### src/rtl/universal_shift_register.sv
// WIDTH-bit universal shift register: parallel load, shift, rotate, synchronous clear,
// plus a START-triggered full-duplex serial transfer sequencer (LSB first).
module universal_shift_register #(
   parameter int WIDTH = 4
) (
   input  logic             clk,
   input  logic             rst_n,
   input  logic             clr,
   input  logic             en,
   input  logic [2:0]       mode,
   input  logic [WIDTH-1:0] d,
   input  logic             ser_in,
   input  logic             start,
   output logic [WIDTH-1:0] q,
   output logic             ser_out,
   output logic             busy,
   output logic             done
);

   localparam int CW = $clog2(WIDTH + 1);

   typedef enum logic {
      IDLE  = 1'b0,
      SHIFT = 1'b1
   } state_t;

   state_t           state;
   state_t           state_nxt;
   logic [WIDTH-1:0] q_nxt;
   logic [CW-1:0]    count;
   logic [CW-1:0]    count_nxt;
   logic             done_nxt;

   always_ff @(posedge clk or negedge rst_n) begin
      if (!rst_n) begin
         state <= IDLE;
         q     <= '0;
         count <= '0;
         done  <= 1'b0;
      end else begin
         state <= state_nxt;
         q     <= q_nxt;
         count <= count_nxt;
         done  <= done_nxt;
      end
   end

   // Clear beats everything; START is only seen in IDLE, and a running transfer ignores mode inputs.
   always_comb begin
      state_nxt = state;
      q_nxt     = q;
      count_nxt = count;
      done_nxt  = 1'b0;
      if (clr) begin
         state_nxt = IDLE;
         q_nxt     = '0;
         count_nxt = '0;
      end else if (state == IDLE) begin
         if (start) begin
            q_nxt     = d;
            count_nxt = CW'(WIDTH);
            state_nxt = SHIFT;
         end else if (en) begin
            case (mode)
               3'b001:  q_nxt = d;
               3'b010:  q_nxt = {q[WIDTH-2:0], ser_in};
               3'b011:  q_nxt = {ser_in, q[WIDTH-1:1]};
               3'b100:  q_nxt = {q[WIDTH-2:0], q[WIDTH-1]};
               3'b101:  q_nxt = {q[0], q[WIDTH-1:1]};
               default: q_nxt = q;
            endcase
         end
      end else begin
         q_nxt     = {ser_in, q[WIDTH-1:1]};
         count_nxt = count - CW'(1);
         if (count == CW'(1)) begin
            state_nxt = IDLE;
            done_nxt  = 1'b1;
         end
      end
   end

   assign ser_out = q[0];
   assign busy    = (state == SHIFT);

endmodule

### config.mk
export PLATFORM = ihp-sg13g2
export DESIGN_NAME = universal_shift_register
export DESIGN_NICKNAME = d
export VERILOG_FILES = /design/src/rtl/universal_shift_register.sv
export SDC_FILE = /design/constraint.sdc
export NUM_CORES = 1
export LEC_CHECK = 0
export ABC_CLOCK_PERIOD_IN_PS = 950
export BUFFER_PORTS_ARGS = -buffer_cell sg13g2_buf_2
export CORE_AREA = 30 30 93 96
export DETAILED_ROUTE_END_ITERATION = 6
export DIE_AREA = 0 0 123 126
export PLACE_DENSITY = 0.49
export SYNTH_ARGS = -nofsm -noshare
export SYNTH_HDL_FRONTEND = slang
export SYNTH_SLANG_ARGS = --single-unit
### constraint.sdc
create_clock -name clk -period 0.95 [get_ports clk]
set_input_delay 0.0475 -clock clk [delete_from_list [all_inputs] [get_ports clk]]
set_output_delay 0.0475 -clock clk [all_outputs]
set_load 0.03 [all_outputs]
### ihp-sg13g2_excerpts/config.mk
# From ihp-sg13g2/config.mk (excerpt)
# The design's config.mk overrides what is set with ?=.
export DONT_USE_CELLS += \
sg13g2_lgcp_1 \
sg13g2_sighold \
sg13g2_slgcp_1 \
sg13g2_dfrbp_2
export IO_PLACER_V ?= Metal2
export IO_PLACER_H ?= Metal3
export MIN_ROUTING_LAYER    ?= Metal2
export MAX_ROUTING_LAYER    ?= Metal5
### ihp-sg13g2_excerpts/tech.lef
# From ihp-sg13g2/lef/sg13g2_tech.lef (excerpt)
LAYER Metal2
  TYPE ROUTING ;
  DIRECTION VERTICAL ;
  PITCH 0.48 ;
  WIDTH 0.20 ;
END Metal2
LAYER Metal3
  TYPE ROUTING ;
  DIRECTION HORIZONTAL ;
  PITCH 0.42 ;
  WIDTH 0.20 ;
END Metal3
LAYER Metal4
  TYPE ROUTING ;
  DIRECTION VERTICAL ;
  PITCH 0.48 ;
  WIDTH 0.20 ;
END Metal4
LAYER Metal5
  TYPE ROUTING ;
  DIRECTION HORIZONTAL ;
  PITCH 0.42 ;
  WIDTH 0.20 ;
END Metal5
# From ihp-sg13g2/lef/sg13g2_stdcell.lef (excerpt)
SITE CoreSite
  CLASS CORE ;
  SIZE 0.48 BY 3.78 ;
END CoreSite
### ihp-sg13g2_excerpts/setRC.tcl
# From ihp-sg13g2/setRC.tcl (excerpt)
# kohm/um and pF/um, for estimates until the routed wires are extracted.
set_layer_rc -layer Metal2 -resistance 2.53519E-03 -capacitance 1.69121E-04
set_layer_rc -layer Metal3 -resistance 1.54329E-03 -capacitance 1.82832E-04
set_layer_rc -layer Metal4 -resistance 6.31424E-04 -capacitance 1.66454E-04
set_layer_rc -layer Metal5 -resistance 6.84051E-04 -capacitance 8.57431E-05
set_wire_rc -signal -resistance 2.07259E-03 -capacitance 1.73072E-04
set_wire_rc -clock -resistance 2.48603E-03 -capacitance 1.44812E-04
### ihp-sg13g2_excerpts/cells.lib
/* Parts of the Liberty data used for synthesis and timing (excerpt, values as in the source).
   Cells: for some kinds of gate, the type with the most instances after synthesis of the first run.
   Some cells of the worst setup path after layout of the first run are included. Some of that
   path's arcs have their delay table, in full. Where several tables fit an arc's edges, the slowest
   sets its delay; tables that set no delay on this path are left out. The other tables are samples,
   cut to their first index points. Everything else is left out. */
/* ihp-sg13g2/lib/sg13g2_stdcell_typ_1p20V_25C.lib */
library (sg13g2_stdcell_typ_1p20V_25C) {
  delay_model : table_lookup;
  capacitive_load_unit (1,pf);
  leakage_power_unit : "1pW";
  time_unit : "1ns";
  voltage_unit : "1V";
  input_threshold_pct_fall : 50;
  input_threshold_pct_rise : 50;
  nom_temperature : 25;
  nom_voltage : 1.2;
  output_threshold_pct_fall : 50;
  output_threshold_pct_rise : 50;
  slew_lower_threshold_pct_fall : 20;
  slew_lower_threshold_pct_rise : 20;
  slew_upper_threshold_pct_fall : 80;
  slew_upper_threshold_pct_rise : 80;
  operating_conditions (sg13g2_stdcell_typ_1p20V_25C) {
    process : 1;
    temperature : 25;
    voltage : 1.2;
  }
  lu_table_template (TIMING_DELAY_7x7ds1) {
    variable_1 : input_net_transition;
    variable_2 : total_output_net_capacitance;
  }
  power_lut_template (passive_POWER_7x1ds1) {
    variable_1 : input_transition_time;
  }
  cell (sg13g2_a221oi_1) {
    area : 14.5152;
    pin (Y) {
      direction : "output";
      function : "!((A1*A2)+(B1*B2)+C1)";
      max_capacitance : 0.3;
      timing () {
        related_pin : "B2";
        timing_sense : negative_unate;
        timing_type : combinational;
        when : "(A1 * !A2 * B1 * !C1)";
        cell_rise (TIMING_DELAY_7x7ds1) {
          index_1 ("0.0186, 0.0966, 0.174, 0.3294, 0.6408, 1.263, 2.5074");
          index_2 ("0.001, 0.0234, 0.039, 0.0648, 0.108, 0.18, 0.3");
          values ( \
            "0.107336, 0.3069, 0.444153, 0.670791, 1.05023, 1.68157, 2.73412", \
            "0.136267, 0.33759, 0.475176, 0.70241, 1.08132, 1.71433, 2.76564", \
            "0.157489, 0.364341, 0.502094, 0.729024, 1.10886, 1.74051, 2.79396", \
            "0.190059, 0.415989, 0.55627, 0.784059, 1.16386, 1.79589, 2.8489", \
            "0.23475, 0.5061, 0.657984, 0.894278, 1.27707, 1.90975, 2.9628", \
            "0.292029, 0.639331, 0.81966, 1.08393, 1.48967, 2.13348, 3.18669", \
            "0.375875, 0.83052, 1.06028, 1.38107, 1.84952, 2.54799, 3.6347" \
          );
        }
      }
    }
    pin (A1) {
      direction : "input";
      capacitance : 0.00296655;
      rise_capacitance : 0.00294125;
      fall_capacitance : 0.00299185;
    }
    pin (A2) {
      direction : "input";
      capacitance : 0.00300247;
      rise_capacitance : 0.00305076;
      fall_capacitance : 0.00295419;
    }
    pin (B1) {
      direction : "input";
      capacitance : 0.00292453;
      rise_capacitance : 0.00291621;
      fall_capacitance : 0.00293285;
    }
    pin (B2) {
      direction : "input";
      capacitance : 0.00302059;
      rise_capacitance : 0.00308525;
      fall_capacitance : 0.00295594;
    }
    pin (C1) {
      direction : "input";
      capacitance : 0.0028559;
      rise_capacitance : 0.00293337;
      fall_capacitance : 0.00277843;
    }
  }
  cell (sg13g2_a22oi_1) {
    area : 10.8486;
    cell_leakage_power : 138.865;
    pin (Y) {
      direction : "output";
      function : "!((A1*A2)+(B1*B2))";
      max_capacitance : 0.3;
    }
    pin (A1) {
      direction : "input";
      capacitance : 0.00310361;
      rise_capacitance : 0.00308057;
      fall_capacitance : 0.00312665;
    }
    pin (A2) {
      direction : "input";
      capacitance : 0.00309569;
      rise_capacitance : 0.00314706;
      fall_capacitance : 0.00304433;
    }
    pin (B1) {
      direction : "input";
      capacitance : 0.00303787;
      rise_capacitance : 0.00317505;
      fall_capacitance : 0.0029007;
    }
    pin (B2) {
      direction : "input";
      capacitance : 0.00301539;
      rise_capacitance : 0.00307879;
      fall_capacitance : 0.002952;
    }
  }
  cell (sg13g2_dfrbpq_1) {
    area : 48.9888;
    cell_leakage_power : 510.516;
    pin (Q) {
      direction : "output";
      function : "IQ";
      max_capacitance : 0.3;
      timing () {
        related_pin : "CLK";
        timing_sense : non_unate;
        timing_type : rising_edge;
        cell_fall (TIMING_DELAY_7x7ds1) {
          index_1 ("0.0186, 0.0966, 0.174, 0.3294, 0.6408, 1.263, 2.5074");
          index_2 ("0.001, 0.0234, 0.039, 0.0648, 0.108, 0.18, 0.3");
          values ( \
            "0.154285, 0.209118, 0.243731, 0.300859, 0.396453, 0.555453, 0.820278", \
            "0.191894, 0.246853, 0.281603, 0.338701, 0.434144, 0.593605, 0.857955", \
            "0.217177, 0.272107, 0.306819, 0.363899, 0.459339, 0.618299, 0.883161", \
            "0.253708, 0.308658, 0.343414, 0.400468, 0.495945, 0.654813, 0.919667", \
            "0.304544, 0.359502, 0.394272, 0.451322, 0.546755, 0.705678, 0.97054", \
            "0.373717, 0.428682, 0.463415, 0.520528, 0.615938, 0.774976, 1.03977", \
            "0.460282, 0.51517, 0.549932, 0.607023, 0.702482, 0.861511, 1.12629" \
          );
        }
      }
    }
    pin (CLK) {
      direction : "input";
      capacitance : 0.00276968;
      rise_capacitance : 0.00296935;
      fall_capacitance : 0.00253673;
      internal_power () {
        rise_power (passive_POWER_7x1ds1) {
          index_1 ("0.0186, 0.0966, 0.174");
          values ( \
            "0.0110468, 0.0106605, 0.0106869" \
          );
        }
      }
    }
    pin (D) {
      direction : "input";
      capacitance : 0.00141962;
      rise_capacitance : 0.00140953;
      fall_capacitance : 0.00142972;
    }
    pin (RESET_B) {
      direction : "input";
      capacitance : 0.00508666;
      rise_capacitance : 0.00509659;
      fall_capacitance : 0.00507838;
    }
    ff (IQ,IQN) {
      clear : "RESET_B'";
      clocked_on : "CLK";
      next_state : "D";
    }
  }
  cell (sg13g2_nand2b_1) {
    area : 9.072;
    cell_leakage_power : 128.618;
    pin (Y) {
      direction : "output";
      function : "!(!A_N*B)";
      max_capacitance : 0.3;
    }
    pin (A_N) {
      direction : "input";
      capacitance : 0.00224218;
      rise_capacitance : 0.0022721;
      fall_capacitance : 0.00221226;
    }
    pin (B) {
      direction : "input";
      capacitance : 0.00302537;
      rise_capacitance : 0.00314371;
      fall_capacitance : 0.00290704;
    }
  }
  cell (sg13g2_nor2b_1) {
    area : 9.072;
    cell_leakage_power : 130.258;
    pin (Y) {
      direction : "output";
      function : "!(A+!B_N)";
      max_capacitance : 0.3;
    }
    pin (A) {
      direction : "input";
      capacitance : 0.00292348;
      rise_capacitance : 0.00299738;
      fall_capacitance : 0.00284958;
    }
    pin (B_N) {
      direction : "input";
      capacitance : 0.00226593;
      rise_capacitance : 0.00229613;
      fall_capacitance : 0.00223574;
    }
  }
  cell (sg13g2_or2_1) {
    area : 9.072;
    pin (X) {
      direction : "output";
      function : "(A+B)";
      max_capacitance : 0.3;
      timing () {
        related_pin : "B";
        timing_sense : positive_unate;
        timing_type : combinational;
        cell_fall (TIMING_DELAY_7x7ds1) {
          index_1 ("0.0186, 0.0966, 0.174, 0.3294, 0.6408, 1.263, 2.5074");
          index_2 ("0.001, 0.0234, 0.039, 0.0648, 0.108, 0.18, 0.3");
          values ( \
            "0.0860163, 0.150795, 0.186651, 0.244755, 0.340859, 0.500857, 0.767174", \
            "0.117977, 0.183621, 0.219802, 0.277703, 0.373874, 0.533891, 0.800031", \
            "0.140645, 0.207804, 0.244218, 0.302437, 0.398807, 0.558768, 0.825166", \
            "0.173712, 0.24389, 0.280525, 0.338969, 0.435678, 0.595908, 0.862273", \
            "0.219241, 0.296161, 0.333912, 0.39195, 0.488291, 0.648049, 0.914875", \
            "0.278542, 0.368128, 0.406942, 0.465618, 0.561354, 0.720658, 0.987016", \
            "0.355177, 0.464747, 0.507278, 0.568846, 0.667107, 0.827075, 1.09223" \
          );
        }
      }
    }
    pin (A) {
      direction : "input";
      capacitance : 0.00246875;
      rise_capacitance : 0.0024593;
      fall_capacitance : 0.00247819;
    }
    pin (B) {
      direction : "input";
      capacitance : 0.00229712;
      rise_capacitance : 0.00234896;
      fall_capacitance : 0.00224527;
    }
  }
}
## Use of the excerpt's cells after synthesis of the first run

Cells by type:

| cell | number | total area (um2) |
|---|---|---|
| dfrbpq_1 | 9 | 440.9 |
| nor2b_1 | 9 | 81.6 |
| a22oi_1 | 8 | 86.8 |
| nand2b_1 | 4 | 36.3 |
| a221oi_1 | 3 | 43.5 |
| or2_1 | 1 | 9.1 |
| other types (15) | 39 | 382.8 |
| all cells | 73 | 1,081.1 |

## Slew, load and delay along the final worst setup path of the first run

Extracted parasitics: loads include the wires, and delays are computed at the effective capacitance, not at the whole load.

- Kind: register to register
- Launch clock arrival: 0.1541 ns

Arcs:

| cell | arc | transitions | wire delay to the input (ns) | slew at the input (ns) | fanout | output load (pF) | arc delay (ns) |
|---|---|---|---|---|---|---|---|
| dfrbpq_1 | CLK to Q | rise to fall | 0.0000 | 0.0566 | 6 | 0.0220 | 0.2238 |
| or2_1 | B to X | fall to fall | 0.0002 | 0.0750 | 1 | 0.0059 | 0.1233 |
| a21oi_2 | B1 to Y | fall to rise | 0.0000 | 0.0359 | 8 | 0.0358 | 0.1512 |
| a21oi_1 | B1 to Y | rise to fall | 0.0003 | 0.1693 | 1 | 0.0040 | 0.0680 |
| a221oi_1 | B2 to Y | fall to rise | 0.0000 | 0.0578 | 1 | 0.0041 | 0.1493 |

- Data arrival time: 0.8704 ns
- Data required time: 0.9661 ns
- Path slack: 0.0958 ns

==> run summary, run 1 <==
Status = completed
RSZ-0062 raised after global routing = false
Reg2reg start = busy$_DFF_PN0_
Via count = 568
Wire per inst = 25.5 um
Hold buffer count at CTS = 0
Die Height = 126 um
Synth Instances = 73
Fraction of layout cells with a size suffix above 1 = 29.0%
Reg2reg end = q[3]$_DFFE_PN0P_
Final #Nets = 114
First-pass iteration count of the detailed router = 4
Worst Setup SP = busy$_DFF_PN0_
Synthesis-to-finish area growth = 20.5%
GP Congestion = 0.503
Synth warnings = 1
Clk buf depth = 2
Clock Skews = 0.00172 ns
Crit path arrival time = 0.87 ns
# fillers = 294
Hold Vio Cnt, Final = 0
DRC viols = 0
Clock root cell = buf_2
Clock sink count = 9
Tmin final = 0.854 ns
Final wirelength = 2550 um
Tot GR Track Use = 2.29%
CP required = 0.97 ns
Die Area = 15500 um2
Row Count = 17
Starting DRT DRC Count = 49
Quantity of I/O buffers inserted on ports = 19
Core Box Area = 4010 um2
Hold WC Path Type = primary input to async pin
Largest cells by area after synthesis = dfrbpq_1, a22oi_1, nor2b_1
Max Slew Vio Count = 0
Cell Area, Synth = 1080 um2
Core Util, Final = 32.5%
CP max FO = 8
Setup violators final = 0
Total negative slack = 0 ns
Largest net degree at the start of global routing = 9
Post-CTS sizing = 0
Area leader, netlist = dfrbpq_1
Max-Slew Margin vs Limit = 93.1%
Crit Path Category = flop to flop
Worst Setup Start Kind = flop
Leakage = 170 nW
Initial Utilization = 27.0%
First-pass GRT wire length = 4000 um
Antenna Cells = 0
Post-CTS Setup Inserts = 0
Yosys reg bits = 9
PD cells = 680 nW/um2
Fmax = 1.17 GHz
Hold_ws = 0.100 ns
Drt via density = 5.68
Clock-pin slew on the worst setup and hold paths = 0.06 ns
Worst reg2reg path depth = 4
Most frequent cells in the layout = buf_2, nor2b_1, dfrbpq_1
VDD IR max = 4.81 mV
Worst-Skew Late Latency = 0.16 ns
Period utilization = 89.9%
Vias in the first global route = 621
Yosys top cell area share = 40.8%
Antenna violations before repair = 0
Remaining Overflow, GRT = 0
Max Cap Viol = 0
R2R Setup Slk = 0.1 ns
Cts bufs inserted = 3
Worst slew pin tran = 0.172 ns
Ports = 20
Unique masters post-synth = 21
Tap Cells = 0
H-tree level count = 1
Most common cell after layout, fill and taps aside = buf_2
Syn Nets = 86
Crit. End Element = flop
Die X = 123 um
Final HPWL DP = 2120 um
Max-fanout violation count = 0
Syn avg cell area = 14.8 um2
Post-route ant nets = 0
CTS tree = done
Post-synthesis sequential area ratio = 40.8%
sequential cells by signal (all words and copies together) (netlist names):
register,cells
q,4
done,1
busy,1
count,3
per-stage QoR:
step	setup slack [ns]	power (W)	cell area (um2)	std cells
5_1_grt	0.0241	0.000924	1300	100
4_1_cts	0.0812	0.000893	1300	100
6_report	0.0957	0.000886	1300	100
3_5_place_dp	0.0841	0.000745	1270	96
3_3_place_gp	0.104	0.000745	1270	96
2_1_floorplan	0.0546	0.000676	1080	73
Yosys cell counts:
library cell  n
nor3_2        1
a21o_1        2
buf_8         1
inv_1         4
or2_1         1
nor4_1        1
o21ai_1       3
nand2_1       3
a21oi_1       4
nand2b_1      4
nor2b_2       1
a22oi_1       8
buf_1         3
a21oi_2       2
dfrbpq_1      9
nor2_2        1
a221oi_1      3
xnor2_1       3
nor2_1        5
nor2b_1       9
nor3_1        5
metal layers:
metal	track usage (%)	vias to the layer above	wire, um
Metal1	-	318	-
Metal2	4.87	244	1200
Metal3	4.32	6	1340
Metal4	0	0	15
Metal5	0	-	0
power breakdown:
part           internal, W  switching (W)  total (W)
logic            0.0000752      0.0000953   0.000171
registers         0.000544      0.0000199   0.000564
clock network    0.0000660      0.0000848   0.000151
cells by family (layout without fill, tap and decap cells):
group / Yosys count / in the layout / synth area share [%]
compound gates: 22 / 22 / 23.0
flops: 9 / 9 / 40.8
simple gates: 31 / 31 / 26.0
xor+xnor: 3 / 3 / 4.03
buf+inv: 8 / 35 / 6.21
final cells by class:
| cell class | count | area [um2] | area share (%) |
|---|---|---|---|
| inverter | 4 | 21.8 | 1.67 |
| clock inverter | 1 | 5.44 | 0.418 |
| sequential | 9 | 441 | 33.8 |
| clock buffer | 3 | 27.2 | 2.09 |
| multi-input combinational | 56 | 573 | 44.0 |
| timing repair buffer | 27 | 234 | 18.0 |
worst max path at each step:
stage | end | cells past startpoint
3_3_place_gp | q[3]$_DFFE_PN0P_ | 6
6_report | q[3]$_DFFE_PN0P_ | 4
3_5_place_dp | q[3]$_DFFE_PN0P_ | 6
5_1_grt | q[3]$_DFFE_PN0P_ | 4
2_1_floorplan | q[0]$_DFFE_PN0P_ | 4
4_1_cts | q[3]$_DFFE_PN0P_ | 4
critical path, cell delays in order (launching register included):
cell,delay (ns)
dfrbpq_1,0.22
or2_1,0.12
a21oi_2,0.15
a21oi_1,0.07
a221oi_1,0.15
Power figures use the tool's default switching activity.
==> run 2: changes to the inputs <==
--- a/config.mk
+++ b/config.mk
@@ -11,6 +11,7 @@
 export DETAILED_ROUTE_END_ITERATION = 6
 export DIE_AREA = 0 0 123 126
 export PLACE_DENSITY = 0.49
+export RECOVER_POWER = 50
 export SYNTH_ARGS = -nofsm -noshare
 export SYNTH_HDL_FRONTEND = slang
 export SYNTH_SLANG_ARGS = --single-unit
==> run 2 against run 1 <==
  * Global-route usage unchanged
  * Design area shrank 0.56%
  * Power shrank 0.13%
  * Die area stayed put
  * Critical path depth did not move
  * Critical path type unchanged
  * Largest power group unchanged
==> run summary, run 2 (same netlist as run 1, synthesis figures left out) <==
Crit. End Element = flop
Via count = 571
Max reg flops = 4
Hold buffer count at CTS = 0
Tot GR Track Use = 2.29%
Die Height = 126 um
Ports = 20
DRC viols = 0
Clock sink count = 9
Clock root cell = buf_2
Tmin final = 0.858 ns
Fraction of layout cells with a size suffix above 1 = 25.0%
Crit Path Category = flop to flop
Top Registers = q x4, count x3
Status = completed
Most frequent cells in the layout = buf_2, buf_1, nor2b_1, dfrbpq_1, a22oi_1
Max-fanout violation count = 0
Post-CTS sizing = 0
Cts bufs inserted = 3
Post-CTS Setup Inserts = 0
Synthesis-to-finish area growth = 19.8%
Initial Utilization = 27.0%
VDD IR max = 4.83 mV
Max Cap Viol = 0
Max Slew Vio Count = 0
Placed instance count = 96
Hold Vio Cnt, Final = 0
Core Util, Final = 32.3%
Worst slew pin tran = 0.172 ns
Final #Nets = 114
Hold_ws = 0.0992 ns
Fin cells = 100
Setup violators final = 0
PD cells = 683 nW/um2
Worst path max stage delay = 0.22 ns
Most common cell after layout, fill and taps aside = buf_2
Die X = 123 um
Tap Cells = 0
CTS tree = done
Worst-Skew Late Latency = 0.16 ns
Post-route ant nets = 0
Antenna Cells = 0
Clock Skews = 0.000651 ns
Leakage = 170 nW
Slowest cell on crit path = dfrbpq_1
Period utilization = 90.3%
Clock-pin slew on the worst setup and hold paths = 0.06 ns
Largest net degree at the start of global routing = 9
GP Congestion = 0.503
H-tree level count = 1
Antenna violations before repair = 0
Remaining Overflow, GRT = 0
Drt via density = 5.71
RSZ-0062 raised after global routing = false
Final HPWL DP = 2120 um
First-pass iteration count of the detailed router = 4
CP required = 0.97 ns
Placed cell area = 1270 um2
Max-Slew Margin vs Limit = 93.1%
Starting DRT DRC Count = 52
Hold WC Path Type = primary input to flop
Reg with most FFs = q
Worst Setup Start Kind = flop
Row Count = 17
Vias in the first global route = 621
First-pass GRT wire length = 4000 um
Clk buf depth = 2
Wire per inst = 25.4 um
Total negative slack = 0 ns
Quantity of I/O buffers inserted on ports = 19
Die Area = 15500 um2
Critical-path cell list = or2_1 -> a21oi_2 -> a21oi_1 -> a221oi_1
Core Box Area = 4010 um2
Fmax = 1.17 GHz
Final wirelength = 2540 um
Crit path arrival time = 0.87 ns
Design area = 1300 um2
CP max FO = 8
run 2: power by group:
part	total (W)	internal, W	switching (W)
registers	0.000564	0.000544	0.0000198
clock network	0.000152	0.0000660	0.0000858
logic	0.000169	0.0000733	0.0000953
run 2: worst paths after layout:
path	cells past startpoint	start	slack, ns	to
worst min register to register	2	count[2]$_DFFE_PN0P_	0.33	count[2]$_DFFE_PN0P_
worst max-delay path	4	busy$_DFF_PN0_	0.09	q[3]$_DFFE_PN0P_
max in group asynchronous	2	rst_n	0.58	count[2]$_DFFE_PN0P_
worst min-delay path	3	d[2]	0.1	q[2]$_DFFE_PN0P_
worst max register to register	4	busy$_DFF_PN0_	0.09	q[3]$_DFFE_PN0P_
min in group asynchronous	1	rst_n	0.16	q[1]$_DFFE_PN0P_
run 2: critical path, delay by kind of cell (launching register included):
kind / cells / cell delay (ns)
AO/OA/AOI/OAI: 3 / 0.37
flip-flops: 1 / 0.22
AND/OR/NAND/NOR: 1 / 0.12
run 2: per-layer routing:
layer,routed length [um],vias to the layer above,track usage (%)
Metal5,0,-,0
Metal4,15,0,0
Metal3,1350,6,4.32
Metal2,1180,247,4.87
Metal1,-,318,-
run 2: area by class of cell:
class                   count  area [um2]
clock buffers               3        27.2
clock inverters             1        5.44
fillers                   294        2710
inverters                   4        21.8
multi-input cells          56         573
flip-flops and latches      9         441
repair buffers             27         227
run 2: metrics by stage:
step,power [W],setup WS [ns]
global route,0.000922,0.0241
floorplan,0.000676,0.0546
finish,0.000885,0.0921
detailed placement,0.000745,0.0841
CTS,0.000893,0.0812
global placement,0.000745,0.104
